## src/rtl/sram_access_ctrl_pkg.sv

```systemverilog
// ============================================================================
// Module      : sram_access_ctrl_pkg
// Description : Shared types and constants for the MEM-stage SRAM access
//               controller: FSM state encoding, default memory base address
//               and SRAM data width.
// Revision    : 1.0 - initial release
// ============================================================================
`default_nettype none

package sram_access_ctrl_pkg;

  // Access sequencer states: one low-half phase, one high-half phase, then a
  // single DONE cycle in which the pipeline is released.
  typedef enum logic [1:0] {
    ST_IDLE = 2'd0,
    ST_LO   = 2'd1,
    ST_HI   = 2'd2,
    ST_DONE = 2'd3
  } state_t;

  // Byte address that maps to SRAM word 0.
  localparam int MEM_BASE_DEFAULT = 1024;

  // External SRAM data bus width (one half of a 32-bit word).
  localparam int SRAM_DW = 16;

endpackage

`default_nettype wire

```

## src/rtl/sram_access_ctrl.sv

```systemverilog
// ============================================================================
// Module      : sram_access_ctrl
// Description : Sequences 32-bit MEM-stage loads/stores onto a 16-bit
//               single-port SRAM as two half-word phases, each held for
//               WAIT+1 cycles. 'ready' low freezes the pipeline around the
//               MEM stage until the access has completed.
// Revision    : 1.0 - initial release
//
// Ports:
//   clk          in   single clock, rising edge
//   rst          in   asynchronous reset, active-low
//   rd_en        in   load request, held until ready
//   wr_en        in   store request, held until ready (wins over rd_en)
//   address      in   32-bit word-aligned byte address
//   write_data   in   32-bit store data
//   read_data    out  32-bit assembled load data (holds until next load)
//   ready        out  high when no access is in progress (combinational)
//   sram_addr    out  SRAM half-word address
//   sram_dq_out  out  data driven to the SRAM
//   sram_dq_oe   out  output enable for sram_dq_out
//   sram_we_n    out  SRAM write strobe, active-low, registered
//   sram_dq_in   in   data returned from the SRAM
// ============================================================================
`default_nettype none

module sram_access_ctrl
  import sram_access_ctrl_pkg::*;
#(
  parameter int ADDR_W   = 18,
  parameter int WAIT     = 1,
  parameter int MEM_BASE = MEM_BASE_DEFAULT
) (
  input  logic                clk,
  input  logic                rst,
  input  logic                rd_en,
  input  logic                wr_en,
  input  logic [31:0]         address,
  input  logic [31:0]         write_data,
  output logic [31:0]         read_data,
  output logic                ready,
  output logic [ADDR_W-1:0]   sram_addr,
  output logic [SRAM_DW-1:0]  sram_dq_out,
  output logic                sram_dq_oe,
  output logic                sram_we_n,
  input  logic [SRAM_DW-1:0]  sram_dq_in
);

  // Counter must hold 0..WAIT; keep at least one bit when WAIT is zero.
  localparam int               CNT_W    = (WAIT > 0) ? $clog2(WAIT + 1) : 1;
  localparam logic [CNT_W-1:0] CNT_LAST = CNT_W'(WAIT);
  localparam int               IDX_W    = ADDR_W - 1;

  state_t             state_q;
  state_t             state_d;
  logic [CNT_W-1:0]   cnt_q;
  logic [IDX_W-1:0]   idx_q;
  logic [31:0]        wdata_q;
  logic               is_write_q;

  logic               req;
  logic               phase_last;
  logic [31:0]        offset;
  logic [IDX_W-1:0]   idx_in;
  logic               unused_offset_bits;

  assign req        = rd_en | wr_en;
  assign phase_last = (cnt_q == CNT_LAST);

  // Word index relative to the SRAM window, truncated to the address space.
  assign offset             = address - 32'(MEM_BASE);
  assign idx_in             = offset[IDX_W+1:2];
  assign unused_offset_bits = ^{offset[31:IDX_W+2], offset[1:0]};

  // --------------------------------------------------------------------------
  // FSM state register
  // --------------------------------------------------------------------------
  always_ff @(posedge clk or negedge rst) begin
    if (!rst) begin
      state_q <= ST_IDLE;
    end else begin
      state_q <= state_d;
    end
  end

  // --------------------------------------------------------------------------
  // Next state and the combinational ready output
  // --------------------------------------------------------------------------
  always_comb begin
    state_d = state_q;
    ready   = 1'b0;
    case (state_q)
      ST_IDLE: begin
        // A pending request must stall the pipeline in the very cycle it is
        // seen, otherwise the MEM stage would advance past it.
        ready = !req;
        if (req) begin
          state_d = ST_LO;
        end
      end
      ST_LO: begin
        if (phase_last) begin
          state_d = ST_HI;
        end
      end
      ST_HI: begin
        if (phase_last) begin
          state_d = ST_DONE;
        end
      end
      ST_DONE: begin
        // Request is still asserted here; it is dropped by the pipeline on
        // this edge, so never restart from DONE.
        ready   = 1'b1;
        state_d = ST_IDLE;
      end
      default: begin
        state_d = ST_IDLE;
      end
    endcase
  end

  // --------------------------------------------------------------------------
  // Phase cycle counter: cleared on every state change, counts within phases
  // --------------------------------------------------------------------------
  always_ff @(posedge clk or negedge rst) begin
    if (!rst) begin
      cnt_q <= '0;
    end else if (state_d != state_q) begin
      cnt_q <= '0;
    end else if ((state_q == ST_LO) || (state_q == ST_HI)) begin
      cnt_q <= cnt_q + 1'b1;
    end
  end

  // --------------------------------------------------------------------------
  // Request latch, SRAM pin registers and load data assembly. Pin values are
  // loaded on the edge that enters each phase so they are stable for the
  // whole phase and sram_we_n comes straight from a flop.
  // --------------------------------------------------------------------------
  always_ff @(posedge clk or negedge rst) begin
    if (!rst) begin
      idx_q       <= '0;
      wdata_q     <= '0;
      is_write_q  <= 1'b0;
      read_data   <= '0;
      sram_addr   <= '0;
      sram_dq_out <= '0;
      sram_dq_oe  <= 1'b0;
      sram_we_n   <= 1'b1;
    end else begin
      case (state_q)
        ST_IDLE: begin
          if (req) begin
            idx_q       <= idx_in;
            wdata_q     <= write_data;
            is_write_q  <= wr_en;
            sram_addr   <= {idx_in, 1'b0};
            sram_dq_out <= write_data[SRAM_DW-1:0];
            sram_dq_oe  <= wr_en;
            sram_we_n   <= !wr_en;
          end
        end
        ST_LO: begin
          if (phase_last) begin
            if (!is_write_q) begin
              read_data[SRAM_DW-1:0] <= sram_dq_in;
            end
            sram_addr   <= {idx_q, 1'b1};
            sram_dq_out <= wdata_q[2*SRAM_DW-1:SRAM_DW];
          end
        end
        ST_HI: begin
          if (phase_last) begin
            if (!is_write_q) begin
              read_data[2*SRAM_DW-1:SRAM_DW] <= sram_dq_in;
            end
            sram_dq_oe <= 1'b0;
            sram_we_n  <= 1'b1;
          end
        end
        default: begin
        end
      endcase
    end
  end

endmodule

`default_nettype wire

```

## config.mk

```make
export PLATFORM = asap7
export DESIGN_NAME = sram_access_ctrl
export DESIGN_NICKNAME = d
export VERILOG_FILES = /design/src/rtl/sram_access_ctrl_pkg.sv /design/src/rtl/sram_access_ctrl.sv
export SDC_FILE = /design/constraint.sdc
export NUM_CORES = 1
export LEC_CHECK = 0
export BUFFER_PORTS_ARGS = -buffer_cell BUFx2_ASAP7_75t_R
export CAP_MARGIN = 20
export CORE_ASPECT_RATIO = 1.75
export CORE_MARGIN = 0.5
export CORE_UTILIZATION = 35
export CORNER = TC
export DETAILED_ROUTE_END_ITERATION = 10
export GPL_ROUTABILITY_DRIVEN = 0
export PLACE_DENSITY = 0.57
export SLEW_MARGIN = 20
export SYNTH_ARGS = -nofsm -noshare
export SYNTH_HDL_FRONTEND = slang
export SYNTH_SLANG_ARGS = --single-unit
```

## constraint.sdc

```tcl
# times in ps, capacitances in fF
create_clock -name clk -period 415 [get_ports clk]
set_clock_uncertainty 20 [all_clocks]
set_input_delay 103.75 -clock clk [delete_from_list [all_inputs] [get_ports clk]]
set_output_delay 103.75 -clock clk [all_outputs]
set_load 10 [all_outputs]
```

==> flow_summary.ini, run 1 <==
[synthesis]
synthDominantCellAreaShare = 0.5304
synth_top_area_cell = DFFASRHQNx1
ys.flop_type = DFFASRHQNx1
ys_seq_area_frac = 0.5304
yosys_warnings = 1
synth_xor_area_frac = 0.01302
netlist_top_cells_count = DFFASRHQNx1 (105), INVx1 (103), AO21x1 (81)
synthCells = 538
synth_comb_area_leader = compound AO/OA/AOI/OAI gates
synth-async-reset-ratio = 1.000
yosysMostFrequentCell = DFFASRHQNx1
synth_fa_ha_area_frac = 0
avgSynthCellArea_um2 = 0.1395
synth.distinct_cells = 30
synth-compound-area-share = 0.1935
synthSimpleGateAreaFrac = 0.1684
ys_seq_elements = 105
synth.area.top_cells = DFFASRHQNx1 (53%), AO21x1 (9.4%), INVx1 (6.0%)
synth_area_um2 = 75.04

[floorplan]
die_w_um = 12.07
core_um2 = 211.2
die_area_um2 = 245.8
die_h_um = 20.37
io_pins = 153
initial_core_util = 0.3554
row_count = 71

[critical_path]
crit_cells = 3
worstSetupEndpointType = output pin
crit_start = state_q[1]
path_buf_inv = 1
r2r_start = state_q[1]
r2r_cells = 5
rr_endpoint = read_data[8]
crit_path_end = ready
cp.arrival_ps = 269
critPathKind = reg -> out
crit_chain = AND2x2 -> AO21x1 -> BUFx2
worst-path-max-fanout = 10
r2r_slack_ps = 78
crit_family = flip-flops
slowest_stage = DFFASRHQNx1
crit_path_start_kind = flip-flop
cp_data_required_time_ps = 291
critical-path-max-stage-delay_ps = 98

[sta]
final.min_clock_period_ps = 393.2
worst_pin_slew_ps = 149.6
max-slew-margin-rel = 0.5325
holdWs_ps = 33.83
max_freq_mhz = 2543
period_share = 0.9475
hold_violations = 0
setup_viol = 0
drv_slew = 0
fin_tns_setup_ps = 0
setup_ws_ps = 21.78
rsz0062_at_grt = no

[clock_tree]
cts-root-buf = BUFx4
cts-buffers-inserted = 9
cts_max_level = 3
postCtsSetupBuffers = 0
clock_sinks = 105
postCtsHoldBufs = 0
clock_latency_ps = 67
cts_tree = built
clk_pin_slew_worst_paths_ps = 32
cts_resized = 0
clk_path_buf_depth = 2

[route]
first_iter_violations = 65
highest_layer = M5
route.m4.wl_um = 94
vias = 5344
via_per_inst = 5.809
wire_per_inst_um = 1.693
first_pass_iters = 3
drc = 0
routed_wl_um = 1558
routed-wl-m3_um = 846
wl_m2_um = 549
ant_nets = 0

[global_routing]
grt_max_degree = 46
grt_usage = 0.07902
grt.overflow.total = 0
grt_pass1_vias = 5360
grt_first_pass_wirelength_um = 2504

[power]
peakVddDrop_mv = 6.106
powerDensity_nw_per_um2 = 20310
p_leak_nw = 57.82

[hold_path]
hold_class = in -> async

[finish]
antenna_cells = 0
drive_gt1_frac = 0.3278
area_growth_pct = 25.92
layout.nets = 857

[placed_design]
dp_hpwl_um = 1131
numPortBuffers = 137
dp_slack_ps = 74.57

[run_status]
outcome = completed

[run]
maxCapViolations = 0
[registers in the layout, summed over array words and instances (netlist names)]
signal	flops
cnt_q	1
idx_q	17
is_write_q	1
read_data	32
sram_addr	18
sram_dq_oe	1
sram_dq_out	16
sram_we_n	1
state_q	2
wdata_q	16
[cell type report]
class / count / area, um2
sequential: 105 / 39.80
tap: 142 / 4.141
clock inverter: 4 / 0.3062
inverter: 103 / 4.505
fill: 1164 / 116.7
timing repair buffer: 153 / 11.63
multi-input combinational: 296 / 28.14
clock buffer: 12 / 1.371
tie: 105 / 4.593
[cell usage in the layout, fill, tap and decap left out, types with 3 or more instances in the layout]
cell,instances
BUFx2,137
AND2x2,29
INVx1,103
AO22x1,3
AND3x1,32
INVx3,3
OR4x1,6
BUFx6f,4
NOR2x1,29
OAI21x1,4
OR2x2,4
OA21x2,43
AO21x1,81
OR3x1,4
AOI21x1,7
XNOR2x2,3
DFFASRHQNx1,105
NAND2x1,37
TIEHIx1,105
BUFx4,9
BUFx3,13
[report_power, final]
part / total [W] / internal [W] / switching [W] / leakage [nW]
Clock: 0.000162 / 0.0000639 / 0.0000984 / 2.02
Sequential: 0.000611 / 0.000519 / 0.0000924 / 18.4
Combinational: 0.00115 / 0.000416 / 0.000729 / 37.4
[routing by layer]
| layer | track usage | vias up |
|---|---|---|
| M1 | - | 2057 |
| M5 | 0.02940 | 0 |
| M3 | 0.1792 | 262 |
| M7 | 0 | - |
| M4 | 0.01958 | 78 |
| M2 | 0.1547 | 2947 |
| M6 | 0 | 0 |
[how the worst min path moves through the flow]
stage,slack [ps],to,start
floorplan,35,sram_addr[15],sram_addr[15]
global placement,37,sram_addr[15],sram_addr[15]
detailed placement,38,idx_q[14],idx_q[14]
CTS,31,read_data[13],sram_dq_in[13]
global route,28,read_data[29],sram_dq_in[13]
finish,34,read_data[23],rst
[logic make-up after synthesis]
group | after synthesis
AND/OR/NAND/NOR | 143
flip-flops | 105
AO/OA/AOI/OAI | 147
buffers and inverters | 136
XOR/XNOR | 6
other | 1
[through the flow]
stage	instance area (um2)	total power, W	util	std cells
after floorplan	79.59	0.001578	-	642
after global placement	92.82	0.001760	0.4395	904
after detailed placement	92.82	0.001770	0.4395	904
after CTS	94.49	0.001931	0.4475	920
after global routing	94.49	0.001984	0.4475	920
final	94.49	0.001919	0.4475	920
Note: power is estimated with default switching activity, not from simulation.
==> run 2, diff against run 1 <==
Settings changed: CTS_BUF_LIST set to BUFx2_ASAP7_75t_R.
Clock period 415 ps to 500 ps, I/O delays scaled along.
==> flow_summary.ini, run 2 (same netlist as run 1, synthesis figures left out) <==
[critical_path]
critical-path-max-stage-delay_ps = 107
r2r_start = state_q[1]
cp_data_required_time_ps = 355
crit_path_start_kind = flip-flop
worst-path-max-fanout = 13
crit_chain = AND2x2 -> AO21x1 -> BUFx2
r2r_cells = 6
cp.arrival_ps = 283
slowest_stage = DFFASRHQNx1
critPathKind = reg -> out
crit_family = flip-flops
rr_endpoint = read_data[8]
r2r_slack_ps = 101
path_buf_inv = 1
worstSetupEndpointType = output pin

[finish]
drive_gt1_frac = 0.3234
reg.largest.list = read_data (32), sram_addr (18), idx_q (17)
finish.utilization = 0.4425
largest_reg_flops = 32
fin_cells = 915
final_cell_mix = BUFx2 (148), DFFASRHQNx1 (105), TIEHIx1 (105)
largest-register = read_data
layout.nets = 852
antenna_cells = 0
area_growth_pct = 24.52
final_common_cell = BUFx2

[floorplan]
initial_core_util = 0.3554
die_h_um = 20.37
die_area_um2 = 245.8
die_w_um = 12.07
io_pins = 153
row_count = 71
core_um2 = 211.2

[hold_path]
worstHoldStart = idx_q[8]
worstHoldEndpoint = idx_q[8]
hold_path_depth = 1
hold_class = reg -> reg

[clock_tree]
cts_tree = built
cts-root-buf = BUFx2
postCtsHoldBufs = 0
postCtsSetupBuffers = 0
clock_latency_ps = 71
cts-buffers-inserted = 9
cts_resized = 0
clk_pin_slew_worst_paths_ps = 47
cts_max_level = 3
clock_sinks = 105
clk_path_buf_depth = 2

[sta]
final.min_clock_period_ps = 427.6
setup_ws_ps = 72.42
period_share = 0.8552
setup_viol = 0
drv_slew = 0
fin_tns_setup_ps = 0
max_freq_mhz = 2339
rsz0062_at_grt = no
worst_pin_slew_ps = 190.4
hold_violations = 0
max-slew-margin-rel = 0.4049

[run]
maxCapViolations = 0

[power]
p_leak_nw = 56.22
combPwrFrac = 0.605
peakVddDrop_mv = 4.396
switching_share = 0.4882
seqPwrFrac = 0.327
p_clk_frac = 0.067
powerDensity_nw_per_um2 = 16640
internal_power_w = 0.0007955
switching_power_w = 0.0007589

[run_status]
outcome = completed

[route]
first_pass_iters = 2
drc = 0
first_iter_violations = 98
vias = 5349
ant_nets = 0
via_per_inst = 5.846
wire_per_inst_um = 1.698
routed_wl_um = 1554

[placed_design]
dp_slack_ps = 113.4
dp_hpwl_um = 1114
numPortBuffers = 137
dp.cells = 899

[global_routing]
grt_usage = 0.07859
grt.overflow.total = 0
grt_max_degree = 54
grt_first_pass_wirelength_um = 2495
grt_pass1_vias = 5400
==> run 2: how the worst max path moves through the flow <==
stage | startpoint | endpoint | cells after the start
floorplan | state_q[1] | ready | 4
global placement | state_q[1] | read_data[8] | 6
detailed placement | state_q[0] | sram_dq_out[8] | 5
CTS | state_q[0] | ready | 3
global route | state_q[0] | ready | 3
finish | state_q[0] | ready | 3
==> run 2: final cells by class <==
cell class,count,area [um2]
fillers,1173,117.7
flip-flops and latches,105,39.80
multi-input cells,296,28.14
repair buffers,148,11.14
tie cells,105,4.593
inverters,103,4.505
well taps,142,4.141
clock buffers,12,0.8748
clock inverters,4,0.2479
==> run 2: power by group through the flow <==
stage          clock network [W]  logic (W)  registers, W
2_1_floorplan                  0   0.000808      0.000502
3_3_place_gp                   0   0.000937      0.000518
3_5_place_dp                   0   0.000943      0.000520
4_1_cts                 0.000108   0.000946      0.000510
5_1_grt                 0.000114   0.000977      0.000518
6_report                0.000105   0.000941      0.000509
==> run 2: layer usage <==
metal / track usage / routed length, um
M2: 0.1511 / 545
M3: 0.1737 / 817
M4: 0.02247 / 102
M5: 0.03518 / 89
M6: 0 / 0
M7: 0 / 0
==> run 2: stage by stage <==
step | instance area (um2) | power, W | hold WS [ps]
after CTS | 93.44 | 0.001564 | 34.92
after floorplan | 79.59 | 0.001310 | 35.06
after global placement | 92.32 | 0.001455 | 37.41
after global routing | 93.44 | 0.001609 | 36.16
final | 93.44 | 0.001555 | 34.43
after detailed placement | 92.32 | 0.001462 | 37.84
==> run 3, diff against run 2 <==
Settings changed: CTS_CLUSTER_SIZE set to 28, PLACE_DENSITY 0.57 to 0.68.
Clock period 500 ps to 490 ps, I/O delays scaled along.
==> flow_summary.ini, run 3 (same netlist as run 1, synthesis figures left out) <==
[floorplan]
row_count = 71
die_w_um = 12.07
die_area_um2 = 245.8
initial_core_util = 0.3554
die_h_um = 20.37
core_um2 = 211.2
io_pins = 153

[sta]
period_share = 0.8439
rsz0062_at_grt = no
fin_tns_setup_ps = 0
setup_viol = 0
max_freq_mhz = 2418
final.min_clock_period_ps = 413.5
max-slew-margin-rel = 0.4325
worst_pin_slew_ps = 181.6
hold_violations = 0
drv_slew = 0

[clock_tree]
cts_tree = built
clk_pin_slew_worst_paths_ps = 48
postCtsSetupBuffers = 0
clock_latency_ps = 73
clock_sinks = 105
postCtsHoldBufs = 0
cts_resized = 0
clk_path_buf_depth = 2
cts_max_level = 3
cts-root-buf = BUFx2
cts-buffers-inserted = 9

[route]
first_pass_iters = 2
routed_wl_um = 1458
first_iter_violations = 88
routed-wl-m3_um = 757
wl_m2_um = 522
via_per_inst = 5.760
wire_per_inst_um = 1.592
drc = 0
route.m4.wl_um = 115
highest_layer = M5
vias = 5276
ant_nets = 0

[run_status]
outcome = completed

[finish]
largest-register = read_data
largest_reg_flops = 32
final_common_cell = BUFx2
reg.largest.list = read_data (32), sram_addr (18), idx_q (17)
final_cell_mix = BUFx2 (146), DFFASRHQNx1 (105), TIEHIx1 (105)
finish.utilization = 0.4439
antenna_cells = 0
area_growth_pct = 24.91
drive_gt1_frac = 0.3243
layout.nets = 853

[power]
p_leak_nw = 56.70
powerDensity_nw_per_um2 = 16950
peakVddDrop_mv = 7.020
finalPower_w = 0.001589

[critical_path]
worstSetupEndpointType = output pin
worst-path-max-fanout = 9
critPathKind = reg -> out
cp_data_required_time_ps = 348
crit_path_start_kind = flip-flop
cp.arrival_ps = 271

[run]
maxCapViolations = 0

[global_routing]
grt_max_degree = 56
grt_first_pass_wirelength_um = 2347
grt.overflow.total = 0
grt_usage = 0.07490
grt_pass1_vias = 5069

[hold_path]
hold_class = reg -> reg

[placed_design]
dp_hpwl_um = 1045
numPortBuffers = 137
run 3: cell types whose count changed in the layout (fill, tap and decap cells not counted):
cell    delta
BUFx2      -2
BUFx3      -2
BUFx6f     +3
INVx3      +1
INVx5      +1
run 3: path summary, 6_finish.rpt:
path / from / to / slack [ps] / cells past startpoint
setup / recovery: state_q[1] / ready / 76 / 3
hold / removal: sram_addr[15] / sram_addr[15] / 36 / 1
setup reg to reg: state_q[1] / sram_addr[1] / 115 / 5
hold reg to reg: sram_addr[15] / sram_addr[15] / 36 / 1
max in group asynchronous: rst / read_data[14] / 291 / 2
min in group asynchronous: rst / sram_dq_out[1] / 44 / 1
run 3: final cells by class:
type / count / area [um2]
clock buffer: 10 / 0.7290
clock inverter: 6 / 0.4228
fill: 1113 / 117.4
inverter: 103 / 4.505
multi-input combinational: 296 / 28.14
sequential: 105 / 39.80
tap: 142 / 4.141
tie: 105 / 4.593
timing repair buffer: 149 / 11.40
run 3: metal layers:
layer  track usage  vias up
M4         0.02616       73
M3          0.1593      265
M7               0        -
M1               -     2049
M5         0.02923        0
M6               0        0
M2          0.1512     2889
run 3: critical path, stage by stage (launching register included):
cell and delay, ps:
DFFASRHQNx1 97, AND2x2 41, AO21x1 22, BUFx2 36
run 3: stage by stage:
step | area [um2] | worst slack [ps] | std cells | hold slack, ps
3_3_place_gp | 92.58 | 113.7 | 900 | 37.37
4_1_cts | 93.73 | 69.94 | 916 | 35.51
5_1_grt | 93.73 | 58.61 | 916 | 29.26
2_1_floorplan | 79.59 | 137.1 | 642 | 35.06
3_5_place_dp | 92.58 | 112.3 | 900 | 38.22
6_report | 93.73 | 76.50 | 916 | 35.76
run 3: power by group:
part	internal (W)	switching, W
Combinational	0.000351	0.000613
Sequential	0.000438	0.0000775
Clock	0.0000253	0.0000844
Total	0.000814	0.000775
